==> src/rtl/motor_seq_ctrl.sv <==
// Motor PWM sequencer: arbitrates key/remote commands, enforces enable-low dead time
// around direction changes and stops, and auto-stops after run_cycles ramp cycles.
// Optional macro MOTOR_SEQ_RR_EN selects round-robin arbitration instead of key priority.
module motor_seq_ctrl #(
    parameter int unsigned DEAD_CYCLES = 500,
    parameter int unsigned CNT_W       = 3
) (
    input  logic             div100_clk,
    input  logic             s_rst_n,
    input  logic             key_req,
    input  logic [1:0]       key_cmd,
    input  logic             rmt_req,
    input  logic [1:0]       rmt_cmd,
    output logic             key_ack,
    output logic             rmt_ack,
    input  logic [CNT_W-1:0] run_cycles,
    input  logic             pwm_flag,
    output logic             pwm_enable,
    output logic             pwm_direct,
    output logic             busy,
    output logic             done
);

    typedef enum logic [1:0] {S_IDLE, S_RUN, S_DEAD} state_t;

    localparam logic [15:0] DEAD_LAST = 16'(DEAD_CYCLES - 1);

    state_t           state, state_nxt;
    logic [15:0]      dead_cnt, dead_cnt_nxt;
    logic [CNT_W-1:0] cyc_cnt, cyc_cnt_nxt;
    logic [CNT_W-1:0] run_lim, run_lim_nxt;
    logic             tgt_run, tgt_run_nxt;
    logic             tgt_dir, tgt_dir_nxt;
    logic             auto_stop, auto_stop_nxt;
    logic             key_ack_nxt, rmt_ack_nxt;
    logic             en_nxt, dir_nxt, busy_nxt, done_nxt;

    logic             key_elig, rmt_elig;
    logic             grant_key, grant_rmt;
    logic [1:0]       cmd;
    logic             new_dir;
    logic             complete;

    assign key_elig = key_req & ~key_ack;
    assign rmt_elig = rmt_req & ~rmt_ack;

`ifdef MOTOR_SEQ_RR_EN
    // last_rmt = 1 when the remote was granted most recently; reset favours the key.
    logic last_rmt;

    assign grant_key = key_elig & (~rmt_elig | last_rmt);
    assign grant_rmt = rmt_elig & ~grant_key;

    always_ff @(posedge div100_clk or negedge s_rst_n) begin
        if (!s_rst_n) begin
            last_rmt <= 1'b1;
        end else if (key_ack_nxt) begin
            last_rmt <= 1'b0;
        end else if (rmt_ack_nxt) begin
            last_rmt <= 1'b1;
        end
    end
`else
    assign grant_key = key_elig;
    assign grant_rmt = rmt_elig & ~key_elig;
`endif

    assign cmd      = grant_key ? key_cmd : rmt_cmd;
    assign complete = (state == S_RUN) && pwm_flag && (run_lim != '0) &&
                      ((cyc_cnt + CNT_W'(1)) == run_lim);

    always_comb begin
        unique case (cmd)
            2'b01:   new_dir = 1'b1;
            2'b10:   new_dir = 1'b0;
            default: new_dir = ~pwm_direct;
        endcase
    end

    always_comb begin
        state_nxt     = state;
        dead_cnt_nxt  = dead_cnt;
        cyc_cnt_nxt   = cyc_cnt;
        run_lim_nxt   = run_lim;
        tgt_run_nxt   = tgt_run;
        tgt_dir_nxt   = tgt_dir;
        auto_stop_nxt = auto_stop;
        en_nxt        = pwm_enable;
        dir_nxt       = pwm_direct;
        key_ack_nxt   = 1'b0;
        rmt_ack_nxt   = 1'b0;
        done_nxt      = 1'b0;

        unique case (state)
            S_IDLE: begin
                key_ack_nxt = grant_key;
                rmt_ack_nxt = grant_rmt;
                if ((grant_key || grant_rmt) && cmd != 2'b00) begin
                    state_nxt   = S_RUN;
                    en_nxt      = 1'b1;
                    dir_nxt     = new_dir;
                    run_lim_nxt = run_cycles;
                    cyc_cnt_nxt = '0;
                end
            end
            S_RUN: begin
                if (pwm_flag) begin
                    cyc_cnt_nxt = cyc_cnt + CNT_W'(1);
                end
                // Completion pre-empts any command in the same cycle; the request stays pending.
                if (complete) begin
                    state_nxt     = S_DEAD;
                    en_nxt        = 1'b0;
                    dead_cnt_nxt  = '0;
                    tgt_run_nxt   = 1'b0;
                    auto_stop_nxt = 1'b1;
                end else if (grant_key || grant_rmt) begin
                    key_ack_nxt = grant_key;
                    rmt_ack_nxt = grant_rmt;
                    if (cmd == 2'b00 || new_dir != pwm_direct) begin
                        state_nxt     = S_DEAD;
                        en_nxt        = 1'b0;
                        dead_cnt_nxt  = '0;
                        tgt_run_nxt   = (cmd != 2'b00);
                        tgt_dir_nxt   = new_dir;
                        auto_stop_nxt = 1'b0;
                    end
                end
            end
            S_DEAD: begin
                if (dead_cnt == DEAD_LAST) begin
                    if (tgt_run) begin
                        state_nxt = S_RUN;
                        en_nxt    = 1'b1;
                        dir_nxt   = tgt_dir;
                    end else begin
                        state_nxt = S_IDLE;
                        done_nxt  = auto_stop;
                    end
                end else begin
                    dead_cnt_nxt = dead_cnt + 16'd1;
                end
            end
            default: state_nxt = S_IDLE;
        endcase

        busy_nxt = (state_nxt != S_IDLE);
    end

    always_ff @(posedge div100_clk or negedge s_rst_n) begin
        if (!s_rst_n) begin
            state      <= S_IDLE;
            dead_cnt   <= '0;
            cyc_cnt    <= '0;
            run_lim    <= '0;
            tgt_run    <= 1'b0;
            tgt_dir    <= 1'b0;
            auto_stop  <= 1'b0;
            key_ack    <= 1'b0;
            rmt_ack    <= 1'b0;
            pwm_enable <= 1'b0;
            pwm_direct <= 1'b0;
            busy       <= 1'b0;
            done       <= 1'b0;
        end else begin
            state      <= state_nxt;
            dead_cnt   <= dead_cnt_nxt;
            cyc_cnt    <= cyc_cnt_nxt;
            run_lim    <= run_lim_nxt;
            tgt_run    <= tgt_run_nxt;
            tgt_dir    <= tgt_dir_nxt;
            auto_stop  <= auto_stop_nxt;
            key_ack    <= key_ack_nxt;
            rmt_ack    <= rmt_ack_nxt;
            pwm_enable <= en_nxt;
            pwm_direct <= dir_nxt;
            busy       <= busy_nxt;
            done       <= done_nxt;
        end
    end

endmodule

==> config.mk <==
export PLATFORM = asap7
export DESIGN_NAME = motor_seq_ctrl
export DESIGN_NICKNAME = d
export VERILOG_FILES = /design/src/rtl/motor_seq_ctrl.sv
export SDC_FILE = /design/constraint.sdc
export NUM_CORES = 1
export LEC_CHECK = 0
export ABC_AREA = 1
export BUFFER_PORTS_ARGS = -buffer_cell BUFx4_ASAP7_75t_R
export CORE_MARGIN = 1.2
export CORE_UTILIZATION = 25
export CORNER = BC
export DETAILED_ROUTE_END_ITERATION = 7
export HOLD_SLACK_MARGIN = 12.0
export PLACE_DENSITY = 0.46
export SLEW_MARGIN = 40
export SYNTH_ARGS = -nofsm -noshare
export SYNTH_HDL_FRONTEND = slang
export SYNTH_SLANG_ARGS = --single-unit
==> constraint.sdc <==
# times in ps, capacitances in fF
create_clock -name div100_clk -period 230 [get_ports div100_clk]
set_clock_uncertainty 20 [all_clocks]
set_input_delay 34.5 -clock div100_clk [delete_from_list [all_inputs] [get_ports div100_clk]]
set_output_delay 34.5 -clock div100_clk [all_outputs]
set_load 0.5 [all_outputs]
# ---- After elaboration in Yosys (flattened, before gate mapping)
# Index checks and enable logic that the tools add are counted.
# W data, S select, Z words.
dict set report totals {
  regBits 33
  input_bits 12
  word_cells 102
}
dict set report op_classes {
  addsub 2
  eq_ne 14
  n_mux 41
  bitwise 8
  reduce_logical 24
}
# op n
set ops {}
lappend ops {{$mux W16} 4}
lappend ops {{$pmux W16 S2} 1}
lappend ops {{$mux W1} 21}
lappend ops {{$add A16 B1 Y16 const B} 1}
lappend ops {{$eq A16 B9 Y1 const B} 1}
lappend ops {{$reduce_bool A2 Y1} 7}
lappend ops {{$mux W2} 6}
lappend ops {{$reduce_and A4 Y1} 3}
lappend ops {{$ne A2 B2 Y1 const B} 5}
lappend ops {{$pmux W1 S2} 4}
lappend ops {{$mux W3} 2}
lappend ops {{$ne A3 B2 Y1 const B} 2}
lappend ops {{$pmux W2 S3} 1}
lappend ops {{$pmux W3 S2} 1}
lappend ops {{$reduce_and A3 Y1} 2}
lappend ops {{$reduce_and A6 Y1} 1}
lappend ops {{$reduce_bool A3 Y1} 2}
lappend ops {{$not A1 Y1} 5}
lappend ops {{$eq A2 B1 Y1 const B} 2}
lappend ops {{$eq A2 B2 Y1 const B} 2}
lappend ops {{$logic_and A1 B1 Y1} 4}
lappend ops {{$logic_not A2 Y1} 2}
lappend ops {{$add A3 B1 Y3 const B} 1}
lappend ops {{$and A1 B1 Y1} 3}
lappend ops {{5 further kinds} 6}

# ---- Logic depth before layout (Yosys ltp)
# Gate-level depths: netlist of the first run.
dict set report logic_depth {
  depth_word 12
  depth_mapped 10
  depth_no_buf 10
}

# ---- Worst setup path after synthesis of the first run
# Ideal clock, no wire load.
dict set report synth_timing {
  kind {register to register}
  start {register state[1]}
  end {register dead_cnt[10]}
  setup_time_ps 15.0
  arrival_time_ps 210.8
  required_ps 195.0
  slack_ps -15.8
  stages_incl_launch_ff 11
  path_buffers 1
  path_cell_list {DFFASRHQNx1 > INVx3 > NOR2x2 > NAND2x2 > NOR2x1 > OAI21x1 > NOR3x2 > OAI21x1 > BUFx6f > AOI21x1 > NOR2x2}
}
dict set report synth_via {
  elab_chain_len 6
}
# item line_no
set synth_rtl {}
lappend synth_rtl {{start, declared} 28} ;# state_t state, state_nxt;
lappend synth_rtl {{start signal, assigned} 166} ;# state <= state_nxt;
lappend synth_rtl {{$eq A2 B1 Y1} {69, 94}}
lappend synth_rtl {{$logic_and A1 B1 Y1 (3 in series)} 69} ;# assign complete = (state == S_RUN) && pwm_flag && (run_lim != '0) &&
lappend synth_rtl {{$ne A3 B2 Y1 (no line) or $mux W16 (tied branches)} -}
lappend synth_rtl {{$reduce_and A4 Y1 (no line) or $pmux W16 S2 (tied branches)} -}
lappend synth_rtl {{end signal, assigned} 167} ;# dead_cnt <= dead_cnt_nxt;
lappend synth_rtl {{end, declared} 29} ;# logic [15:0] dead_cnt, dead_cnt_nxt;
# Several ways; a longest one is shown, not always the timed one.
# A chain may end at the register's enable or synchronous reset.

# ---- Worst setup path in the final report of the first run
dict set report layout_timing {
  start {register cyc_cnt[0]}
  end {register state[1]}
}
dict set report layout_via {
  elab_chain_len 5
}
# item line_no
set layout_rtl {}
lappend layout_rtl {{start, declared} 30} ;# logic [CNT_W-1:0] cyc_cnt, cyc_cnt_nxt;
lappend layout_rtl {{start signal, assigned} 168} ;# cyc_cnt <= cyc_cnt_nxt;
lappend layout_rtl {{$add A3 B1 Y3} 70} ;# ((cyc_cnt + CNT_W'(1)) == run_lim);
lappend layout_rtl {{$eq A3 B3 Y1} 70}
lappend layout_rtl {{$logic_and A1 B1 Y1} 69}
lappend layout_rtl {{$mux W2} 111} ;# if (complete) begin
lappend layout_rtl {{$pmux W2 S3} 94} ;# unique case (state)
lappend layout_rtl {{net state_nxt[1]} 28}
# The timed path passes the listed nets, and every way through them passes these cells.

==> impl_metrics.toml, run 1 <==
[status]
status = "finished clean"

[logic_synthesis]
synth-seq-area-share = 0.318
synth_seq_cells = 33
synthFlopType = "DFFASRHQNx1"
synthCells = 302
synthTopCellsByArea = "DFFASRHQNx1 (32%), NOR2x1 (8.7%), AOI21x1 (8.6%), NAND2x1 (7.3%), NOR3x1 (6.9%)"
netlist.top_cell.by_area = "DFFASRHQNx1"
async_reset_ff_frac = 1.00
synth_area_um2 = 39.3
synthDominantCellAreaShare = 0.318
yosysWarnings = 1
synth.avg_cell_area_um2 = 0.130
synth_cell_types = 30

[floorplanning]
start_util = 0.259
num_io_pins = 18
dieWidth_um = 14.9
die_height_um = 14.9
dieArea_um2 = 223
num_rows = 45
coreArea_um2 = 152

[cells_and_area]
stdcell_count = 503
design_area_um2 = 51.3
drive_above_1_share = 0.337
diodes = 0
final_core_util = 0.338
area_growth_pct = 30.4
nNetsFinal = 424

[clock_tree]
clockBufferDepth = 2
htreeDepth = 2
numCtsBuffers = 5
path_clk_slew_ps = 18
clk_latency_ps = 43
cts_sinks = 33
cts_root_buffer = "BUFx4"
cts_tree = "built"

[sta]
rsz0062_at_grt = "true"
fin_worst_hold_slack_ps = 15.4
fmax_mhz = 4360
period_share = 0.996
timing.final.crit_period_ps = 229
finalMaxSlewViolations = 0
relSlewSlack = 0.641
hold_violations = 0
setup_violations = 0
finalSetupTns_ps = 0
worst_slack_ps = 0.805
max_slew.worst_pin.slew_ps = 115

[flow_run]
maxCapViolations = 0

[global_route]
grt_max_degree = 34
grt_pass1_wl_um = 1270
grt_pass1_vias = 2690
overflow = 0
grtUsageTotal = 0.0440

[power]
ir_drop_uv = 5530
power.leakage_nw = 27.8
power.total_mw = 1.92
power.density_nw_per_um2 = 37500

[critical_path]
slowest_delay_ps = 44
worstPathArrival_ps = 239
cp_cell_sequence = "BUFx6f, NOR2x2, XOR2x2, AOI21x1, NOR3x2, OAI21x1, BUFx6f, NAND2x2, BUFx3"
cpLargestDelayFamily = "buffers and inverters"
critPathLaunchType = "flip-flop"
cp_max_fo = 8
crit_buf_inv = 3
path_common_cell = "BUFx6f"
crit_type = "reg -> reg"
cp_data_required_time_ps = 240
worst_path_max_delay_cell = "DFFASRHQNx1"
end_kind = "flip-flop"

[detailed_routing]
postRouteWirelength_um = 755
drt_pass1_iterations = 4
route.detailed.drc = 0
ant_nets = 0
dr_wl_m4_um = 18
via_count = 2738
route.m3.wl_um = 357
routedWlPerCell_um = 1.50
drt_iter0_drc = 63
via_per_inst = 5.44
wl_m2_um = 347

[place]
placed_area_um2 = 47.6
port_buffers = 17
place_ws_ps = -0.479
dp_hpwl_um = 585
gp_congestion = 0.553
dp.cells = 471

[worst_hold_path]
min_path_type = "in -> reg"
[cell usage in the layout (no fill, tap or decap), types with 3 or more instances in the layout]
master and n:
BUFx2 15, AO21x1 10, BUFx3 41, NOR2x2 12, INVx2 6, DFFASRHQNx1 33
INVx1 40, NOR3x1 13, AND3x1 14, NOR3x2 5, BUFx6f 7, AND4x1 4
OAI21x1 19, TIEHIx1 33, NAND2x2 7, AOI21x1 29, NOR2x1 39, NAND3x1 4
AND2x2 10, OA21x2 3, BUFx4 22, NAND2x1 32
[worst paths after layout]
| check | startpoint | cells after the start | to | slack [ps] |
|---|---|---|---|---|
| max | cyc_cnt[0]$_DFFE_PN0P_ | 9 | state[1]$_DFF_PN0_ | 0.8 |
| min | rmt_req | 5 | rmt_ack$_DFF_PN0_ | 15 |
| max reg2reg | cyc_cnt[0]$_DFFE_PN0P_ | 9 | state[1]$_DFF_PN0_ | 0.8 |
| min reg2reg | tgt_dir$_DFFE_PN0P_ | 1 | tgt_dir$_DFFE_PN0P_ | 22 |
| max in group asynchronous | s_rst_n | 3 | key_ack$_DFF_PN0_ | 149 |
| min in group asynchronous | s_rst_n | 3 | dead_cnt[7]$_DFFE_PN0P_ | 17 |
[area by class of cell]
class	count	area (um2)
Timing Repair Buffer	81	7.70
Clock buffer	6	0.685
Clock inverter	2	0.160
Fill cell	773	100
Tie cell	33	1.44
Inverter	47	2.17
Tap cell	90	2.62
Multi-Input combinational cell	211	24.0
Sequential cell	33	12.5
[routing by layer]
layer / track usage / share of wire
M7: 0 / 0
M3: 0.0826 / 0.47
M6: 0 / 0
M5: 0.0191 / 0.041
M2: 0.104 / 0.46
M4: 0.00821 / 0.024
[what timing repair did]
action,in CTS,in global routing
setup buffers,1,8
pin swaps,1,7
endpoints found under the setup margin,2,25
endpoints found under the hold margin,39,0
resized for setup,0,11
hold buffers,15,0
[worst reg2reg max path, stage by stage, from the launching register on]
cell and delay (ps):
DFFASRHQNx1 44, BUFx6f 20, NOR2x2 13, XOR2x2 28, AOI21x1 12, NOR3x2 13
OAI21x1 14, BUFx6f 21, NAND2x2 15, BUFx3 16
[synthesized netlist by cell type (2+ instances only)]
master	number
OA21x2	3
DFFASRHQNx1	33
NOR2x2	12
NOR2x1	39
NAND2x2	6
INVx2	4
BUFx3	2
OR2x2	2
INVx1	42
BUFx6f	5
OAI22x1	2
AND2x2	10
XOR2x2	2
AND3x1	14
NAND3x1	5
NAND2x1	33
AOI21x1	29
OAI21x1	19
AO21x1	10
AND4x1	4
NOR3x1	17
[logic make-up (layout without fill, tap and decap cells)]
kind of cell              after synthesis  count (layout)  share of synthesized area
buffers and inverters                  57             136                     0.0890
DFF                                    33              33                      0.318
AOI/OAI and AO/OA                      64              64                      0.182
xor gates and xnor gates                4               4                     0.0171
other                                   1              33                    0.00111
and+or+nand+nor                       143             143                      0.392
[power by group]
group	switching [mW]	total, mW	internal [mW]
Clock	0.0861	0.163	0.0765
Combinational	0.736	1.32	0.579
Sequential	0.0795	0.442	0.363
Total	0.902	1.92	1.02
[flip-flops by register name, indices dropped and copies added, names as in the netlist, 2 cells and up]
register,count
dead_cnt,16
cyc_cnt,3
state,2
run_lim,3
Power figures use the tool's default switching activity.
==> run 2, diff against run 1 <==
--- a/config.mk
+++ b/config.mk
@@ -8,11 +8,11 @@
 export ABC_AREA = 1
 export BUFFER_PORTS_ARGS = -buffer_cell BUFx4_ASAP7_75t_R
 export CORE_MARGIN = 1.2
-export CORE_UTILIZATION = 25
+export CORE_UTILIZATION = 55
 export CORNER = BC
 export DETAILED_ROUTE_END_ITERATION = 7
 export HOLD_SLACK_MARGIN = 12.0
-export PLACE_DENSITY = 0.46
+export PLACE_DENSITY = 0.81
 export SLEW_MARGIN = 40
 export SYNTH_ARGS = -nofsm -noshare
 export SYNTH_HDL_FRONTEND = slang
==> impl_metrics.toml, run 2 (synthesis results as in run 1) <==
[status]
status = "complete, but fails checks"
violations = "setup timing"

[sta]
relSlewSlack = 0.653
setup_violations = 4
max_slew.worst_pin.slew_ps = 111
period_share = 1.01
finalMaxSlewViolations = 0
fmax_mhz = 4330
fin_worst_hold_slack_ps = 15.8
timing.final.crit_period_ps = 231
hold_violations = 0
rsz0062_at_grt = "true"
worst_slack_ps = -1.19
finalSetupTns_ps = -3.01

[critical_path]
worstRegToRegCells = 10
critPathLaunchType = "flip-flop"
cp_data_required_time_ps = 237
cp_max_fo = 8
r2r_start = "key_ack$_DFF_PN0_"
end_kind = "flip-flop"
crit_type = "reg -> reg"
worstPathArrival_ps = 238
reg2reg_to = "dead_cnt[6]$_DFFE_PN0P_"
reg2reg_slack_ps = -1

[clock_tree]
path_clk_slew_ps = 24
cts_root_buffer = "BUFx2"
cts_sinks = 33
clk_latency_ps = 39
htreeDepth = 2
clockBufferDepth = 2
cts_tree = "built"
numCtsBuffers = 5

[detailed_routing]
routedWlPerCell_um = 1.53
via_per_inst = 6.20
drt_pass1_iterations = 2
route.detailed.drc = 0
via_count = 2844
postRouteWirelength_um = 701
drt_iter0_drc = 44
ant_nets = 0

[cells_and_area]
drive_above_1_share = 0.303
reg_top3 = "dead_cnt: 16 flops, cyc_cnt: 3 flops, run_lim: 3 flops"
regMostFlops = "dead_cnt"
mostFrequentLayoutCell = "INVx1"
diodes = 0
final_core_util = 0.714
regArea_um2 = 12.5
largest_reg_flops = 16
nNetsFinal = 411
multi_input_area_um2 = 23.4
fillers = 358
layout_common_cells = "INVx1 (41), NOR2x1 (37), NAND2x1 (33), DFFASRHQNx1 (33), TIEHIx1 (33)"
area_growth_pct = 23.2

[power]
power.leakage_nw = 26.2
pwr-share-clk = 0.071
power.density_nw_per_um2 = 37600
power.total_mw = 1.82
p_seq_frac = 0.245
swShare = 0.478
p_sw_uw = 871
p_comb_frac = 0.683
p_int_uw = 950
ir_drop_uv = 8380

[worst_hold_path]
worstHoldStart = "run_cycles[2]"
min_path_type = "in -> reg"
min_path_cells = 4
min_to = "run_lim[2]$_DFFE_PN0P_"

[floorplanning]
coreArea_um2 = 67.8
dieWidth_um = 10.9
start_util = 0.580
num_io_pins = 18
num_rows = 30
die_height_um = 10.9
dieArea_um2 = 118

[flow_run]
maxCapViolations = 0

[global_route]
grtUsageTotal = 0.0725
grt_pass1_wl_um = 1150
grt_pass1_vias = 2604
overflow = 0
grt_max_degree = 34

[place]
gp_congestion = 0.588
dp_hpwl_um = 530
port_buffers = 17
==> run 2: changes by cell type in the layout (fill, tap and decap cells not counted), moves of 2 or more <==
| cell | delta |
|---|---|
| BUFx2 | +2 |
| BUFx3 | -11 |
| BUFx4 | -5 |
| BUFx6f | +2 |
| NOR2x1 | -2 |
| NOR2x2 | +2 |
| NOR3x1 | +4 |
| NOR3x2 | -4 |
==> run 2: stage by stage <==
step	setup WS, ps	cells	instance area, um2
2_1_floorplan	-15.7	334	40.7
3_3_place_gp	6.71	429	45.7
3_5_place_dp	2.78	429	45.7
4_1_cts	1.51	449	47.3
5_1_grt	-7.70	459	48.4
6_report	-1.19	459	48.4
==> run 2: layer usage <==
metal	vias to the layer above	track usage	wire length (um)
M1	1114	-	-
M2	1581	0.161	259
M3	124	0.149	359
M4	25	0.0146	52
M5	0	0.0268	29
M6	0	0	0
M7	-	0	0
==> run 2: critical path: stages (launching register included) <==
cell and delay (ps):
DFFASRHQNx1 53, BUFx3 18, AND3x1 19, NOR2x1 15, OAI21x1 15, AOI21x1 12
OAI21x1 12, BUFx6f 16, BUFx6f 16, AOI21x1 11, NOR2x2 8
==> run 2: repair_timing <==
action / CTS / global route
pin swaps: 0 / 8
hold endpoints to repair: 40 / 0
endpoints found under the setup margin: 2 / 21
setup buffers: 1 / 10
hold buffers: 12 / 0
gates resized for setup: 0 / 4
==> run 2: final cells by class <==
cell class                      instances  share of cell area
Clock buffer                            6              0.0111
Clock inverter                          1             0.00181
Inverter                               47              0.0446
Multi-Input combinational cell        211               0.483
Sequential cell                        33               0.258
Tap cell                               60              0.0361
Tie cell                               33              0.0298
Timing Repair Buffer                   68               0.135
==> run 2: worst max path at each step <==
stage          cells after the start                        to              startpoint
6_report                          10   dead_cnt[6]$_DFFE_PN0P_       key_ack$_DFF_PN0_
5_1_grt                           10   dead_cnt[6]$_DFFE_PN0P_       key_ack$_DFF_PN0_
4_1_cts                           10            busy$_DFF_PN0_  cyc_cnt[0]$_DFFE_PN0P_
3_5_place_dp                       9   dead_cnt[1]$_DFFE_PN0P_       key_ack$_DFF_PN0_
3_3_place_gp                       9    pwm_direct$_DFFE_PN0P_       key_ack$_DFF_PN0_
2_1_floorplan                     10  dead_cnt[10]$_DFFE_PN0P_      state[1]$_DFF_PN0_
==> run 2: power by group through the flow <==
stage,Clock (mW),Combinational [mW],Sequential [mW]
final,0.130,1.24,0.447
after global routing,0.136,1.30,0.453
after CTS,0.130,1.20,0.448
after detailed placement,0,1.18,0.455
after global placement,0,1.17,0.454
after floorplan,0,0.964,0.472
==> run 3, diff against run 2 <==
--- a/config.mk
+++ b/config.mk
@@ -5,14 +5,14 @@
 export SDC_FILE = /design/constraint.sdc
 export NUM_CORES = 1
 export LEC_CHECK = 0
-export ABC_AREA = 1
 export BUFFER_PORTS_ARGS = -buffer_cell BUFx4_ASAP7_75t_R
 export CORE_MARGIN = 1.2
-export CORE_UTILIZATION = 55
+export CORE_UTILIZATION = 60
 export CORNER = BC
 export DETAILED_ROUTE_END_ITERATION = 7
 export HOLD_SLACK_MARGIN = 12.0
-export PLACE_DENSITY = 0.81
+export PLACE_DENSITY = 0.85
+export SETUP_SLACK_MARGIN = 20.0
 export SLEW_MARGIN = 40
 export SYNTH_ARGS = -nofsm -noshare
 export SYNTH_HDL_FRONTEND = slang
==> constraint.sdc (replaced) <==
# times in ps, capacitances in fF
create_clock -name div100_clk -period 277 [get_ports div100_clk]
set_clock_uncertainty 20 [all_clocks]
set_input_delay 41.55 -clock div100_clk [delete_from_list [all_inputs] [get_ports div100_clk]]
set_output_delay 41.55 -clock div100_clk [all_outputs]
set_load 0.5 [all_outputs]
==> impl_metrics.toml, run 3 <==
[status]
status = "finished clean"

[sta]
hold_violations = 0
timing.final.crit_period_ps = 249
rsz0062_at_grt = "false"
max_slew.worst_pin.slew_ps = 117
finalMaxSlewViolations = 0
worst_slack_ps = 27.6
relSlewSlack = 0.633
fmax_mhz = 4010
setup_violations = 0
finalSetupTns_ps = 0
period_share = 0.900

[cells_and_area]
largest_reg_flops = 16
drive_above_1_share = 0.261
layout_common_cells = "DFFASRHQNx1 (33), TIEHIx1 (33), INVx1 (28), AO21x1 (22), OR3x1 (19)"
diodes = 0
regMostFlops = "dead_cnt"
nNetsFinal = 298
area_growth_pct = 20.6
reg_top3 = "dead_cnt: 16 flops, cyc_cnt: 3 flops, run_lim: 3 flops"

[critical_path]
worstPathArrival_ps = 254
reg2reg_slack_ps = 28
end_kind = "flip-flop"
cp_data_required_time_ps = 281
cp_max_fo = 9
crit_type = "reg -> reg"
endpoint = "dead_cnt[9]$_DFFE_PN0P_"
r2r_start = "cyc_cnt[1]$_DFFE_PN0P_"
worstSetupStartpoint = "cyc_cnt[1]$_DFFE_PN0P_"
worstRegToRegCells = 7
critPathLaunchType = "flip-flop"
reg2reg_to = "dead_cnt[9]$_DFFE_PN0P_"

[clock_tree]
cts_sinks = 33
clockBufferDepth = 2
path_clk_slew_ps = 24
cts_root_buffer = "BUFx2"
clk_latency_ps = 38
numCtsBuffers = 5
cts_tree = "built"
htreeDepth = 2

[global_route]
grt_pass1_wl_um = 900
grt_pass1_vias = 2042
overflow = 0
grt_max_degree = 34
grtUsageTotal = 0.0784

[logic_synthesis]
synth.most_common_cell = "DFFASRHQNx1"
yosysWarnings = 1
synthTopCellsByArea = "DFFASRHQNx1 (42%), AO21x1 (6.5%), OR3x1 (5.6%), OAI21x1 (5.1%), INVx1 (4.1%)"
synth.avg_cell_area_um2 = 0.138
ys_top_cells_by_count = "DFFASRHQNx1 (33), INVx1 (28), AO21x1 (22)"
synthDominantCellAreaShare = 0.423
synthFlopType = "DFFASRHQNx1"
async_reset_ff_frac = 1.00
netlist.top_cell.by_area = "DFFASRHQNx1"
synth_area_um2 = 29.6
synth_cell_types = 32
synth_seq_cells = 33
synthCells = 215
synth-seq-area-share = 0.423

[power]
power.leakage_nw = 20.2
power.density_nw_per_um2 = 7310
ir_drop_uv = 1700
power.total_uw = 261

[place]
dp_hpwl_um = 388
port_buffers = 17
gp_congestion = 0.565
place_ws_ps = 19.6

[detailed_routing]
dr_wl_m4_um = 61
via_per_inst = 6.77
routedWlPerCell_um = 1.63
drt_pass1_iterations = 3
postRouteWirelength_um = 549
wl_m2_um = 189
via_count = 2282
route.m3.wl_um = 281
ant_nets = 0
route.detailed.drc = 0
drt_iter0_drc = 25

[floorplanning]
dieArea_um2 = 88.8
dieWidth_um = 9.42
die_height_um = 9.42
num_rows = 25
coreArea_um2 = 47.0
num_io_pins = 18
start_util = 0.629

[flow_run]
maxCapViolations = 0

[worst_hold_path]
min_path_type = "in -> reg"
run 3: changes by cell type in the layout (fill, tap and decap cells not counted), moves of 19 or more:
cell | previous run | this run
NAND2x1 | 33 | 12
BUFx3 | 30 | 10
AOI21x1 | 29 | 5
OR3x1 | 0 | 19
NOR2x1 | 37 | 10
run 3: worst min path at each step:
| stage | from | endpoint | slack [ps] | depth (start not counted) |
|---|---|---|---|---|
| 2_1_floorplan | s_rst_n | auto_stop$_DFFE_PN0P_ | 5 | 0 |
| 3_3_place_gp | auto_stop$_DFFE_PN0P_ | auto_stop$_DFFE_PN0P_ | 18 | 1 |
| 3_5_place_dp | auto_stop$_DFFE_PN0P_ | auto_stop$_DFFE_PN0P_ | 19 | 1 |
| 4_1_cts | key_req | rmt_ack$_DFF_PN0_ | 12 | 3 |
| 5_1_grt | pwm_flag | cyc_cnt[2]$_DFFE_PN0P_ | 17 | 4 |
| 6_report | pwm_flag | cyc_cnt[2]$_DFFE_PN0P_ | 18 | 4 |
run 3: cell families (layout without fill, tap and decap cells):
kind of cell / after synthesis / after routing / synth area share
and+or+nand+nor: 78 / 78 / 0.250
AOI/OAI and AO/OA: 65 / 66 / 0.238
xor gates and xnor gates: 1 / 1 / 0.00591
buffers and inverters: 37 / 76 / 0.0813
DFF: 33 / 33 / 0.423
other: 1 / 33 / 0.00148
run 3: metal layers:
layer  up-vias  global-route usage  part of all wire
M1         867                   -                 -
M2        1227               0.170              0.34
M3         166               0.162              0.51
M4          22              0.0167              0.11
M5           0              0.0308             0.029
M6           0                   0                 0
M7           -                   0                 0
run 3: timing repair:
item,CTS,global route
resized for setup,0,0
setup buffers,3,3
gates cloned,0,1
hold endpoints to repair,40,1
setup endpoints to repair,1,4
hold buffers,11,1
pin swaps,0,1
run 3: report_power, final:
part           switching (mW)  internal, mW
Sequential           0.000544         0.124
Combinational          0.0166        0.0121
Clock                  0.0611        0.0469
run 3: area by class of cell:
class / instances / area, um2
Fill cell: 232 / 11.3
Clock inverter: 1 / 0.0729
Timing Repair Buffer: 40 / 3.63
Sequential cell: 33 / 12.5
Multi-Input combinational cell: 145 / 14.8
Inverter: 28 / 1.22
Clock buffer: 7 / 0.612
Tie cell: 33 / 1.44
Tap cell: 50 / 1.46
run 3: critical path: stages (launching register included):
cell         delay, ps
DFFASRHQNx1         47
BUFx6f              19
OR3x1               21
AO221x1             24
AO221x1             28
OA211x2             41
OR3x1               25
AOI21x1              9
run 3: stage by stage:
stage | area [um2] | std cells | util | hold slack [ps]
finish | 35.7 | 337 | 0.759 | 18.0
global route | 35.7 | 337 | 0.759 | 17.1
CTS | 35.3 | 332 | 0.750 | 12.4
detailed placement | 33.4 | 310 | 0.711 | 18.5
global placement | 33.4 | 310 | 0.711 | 18.3
floorplan | 31.0 | 247 | - | 4.65
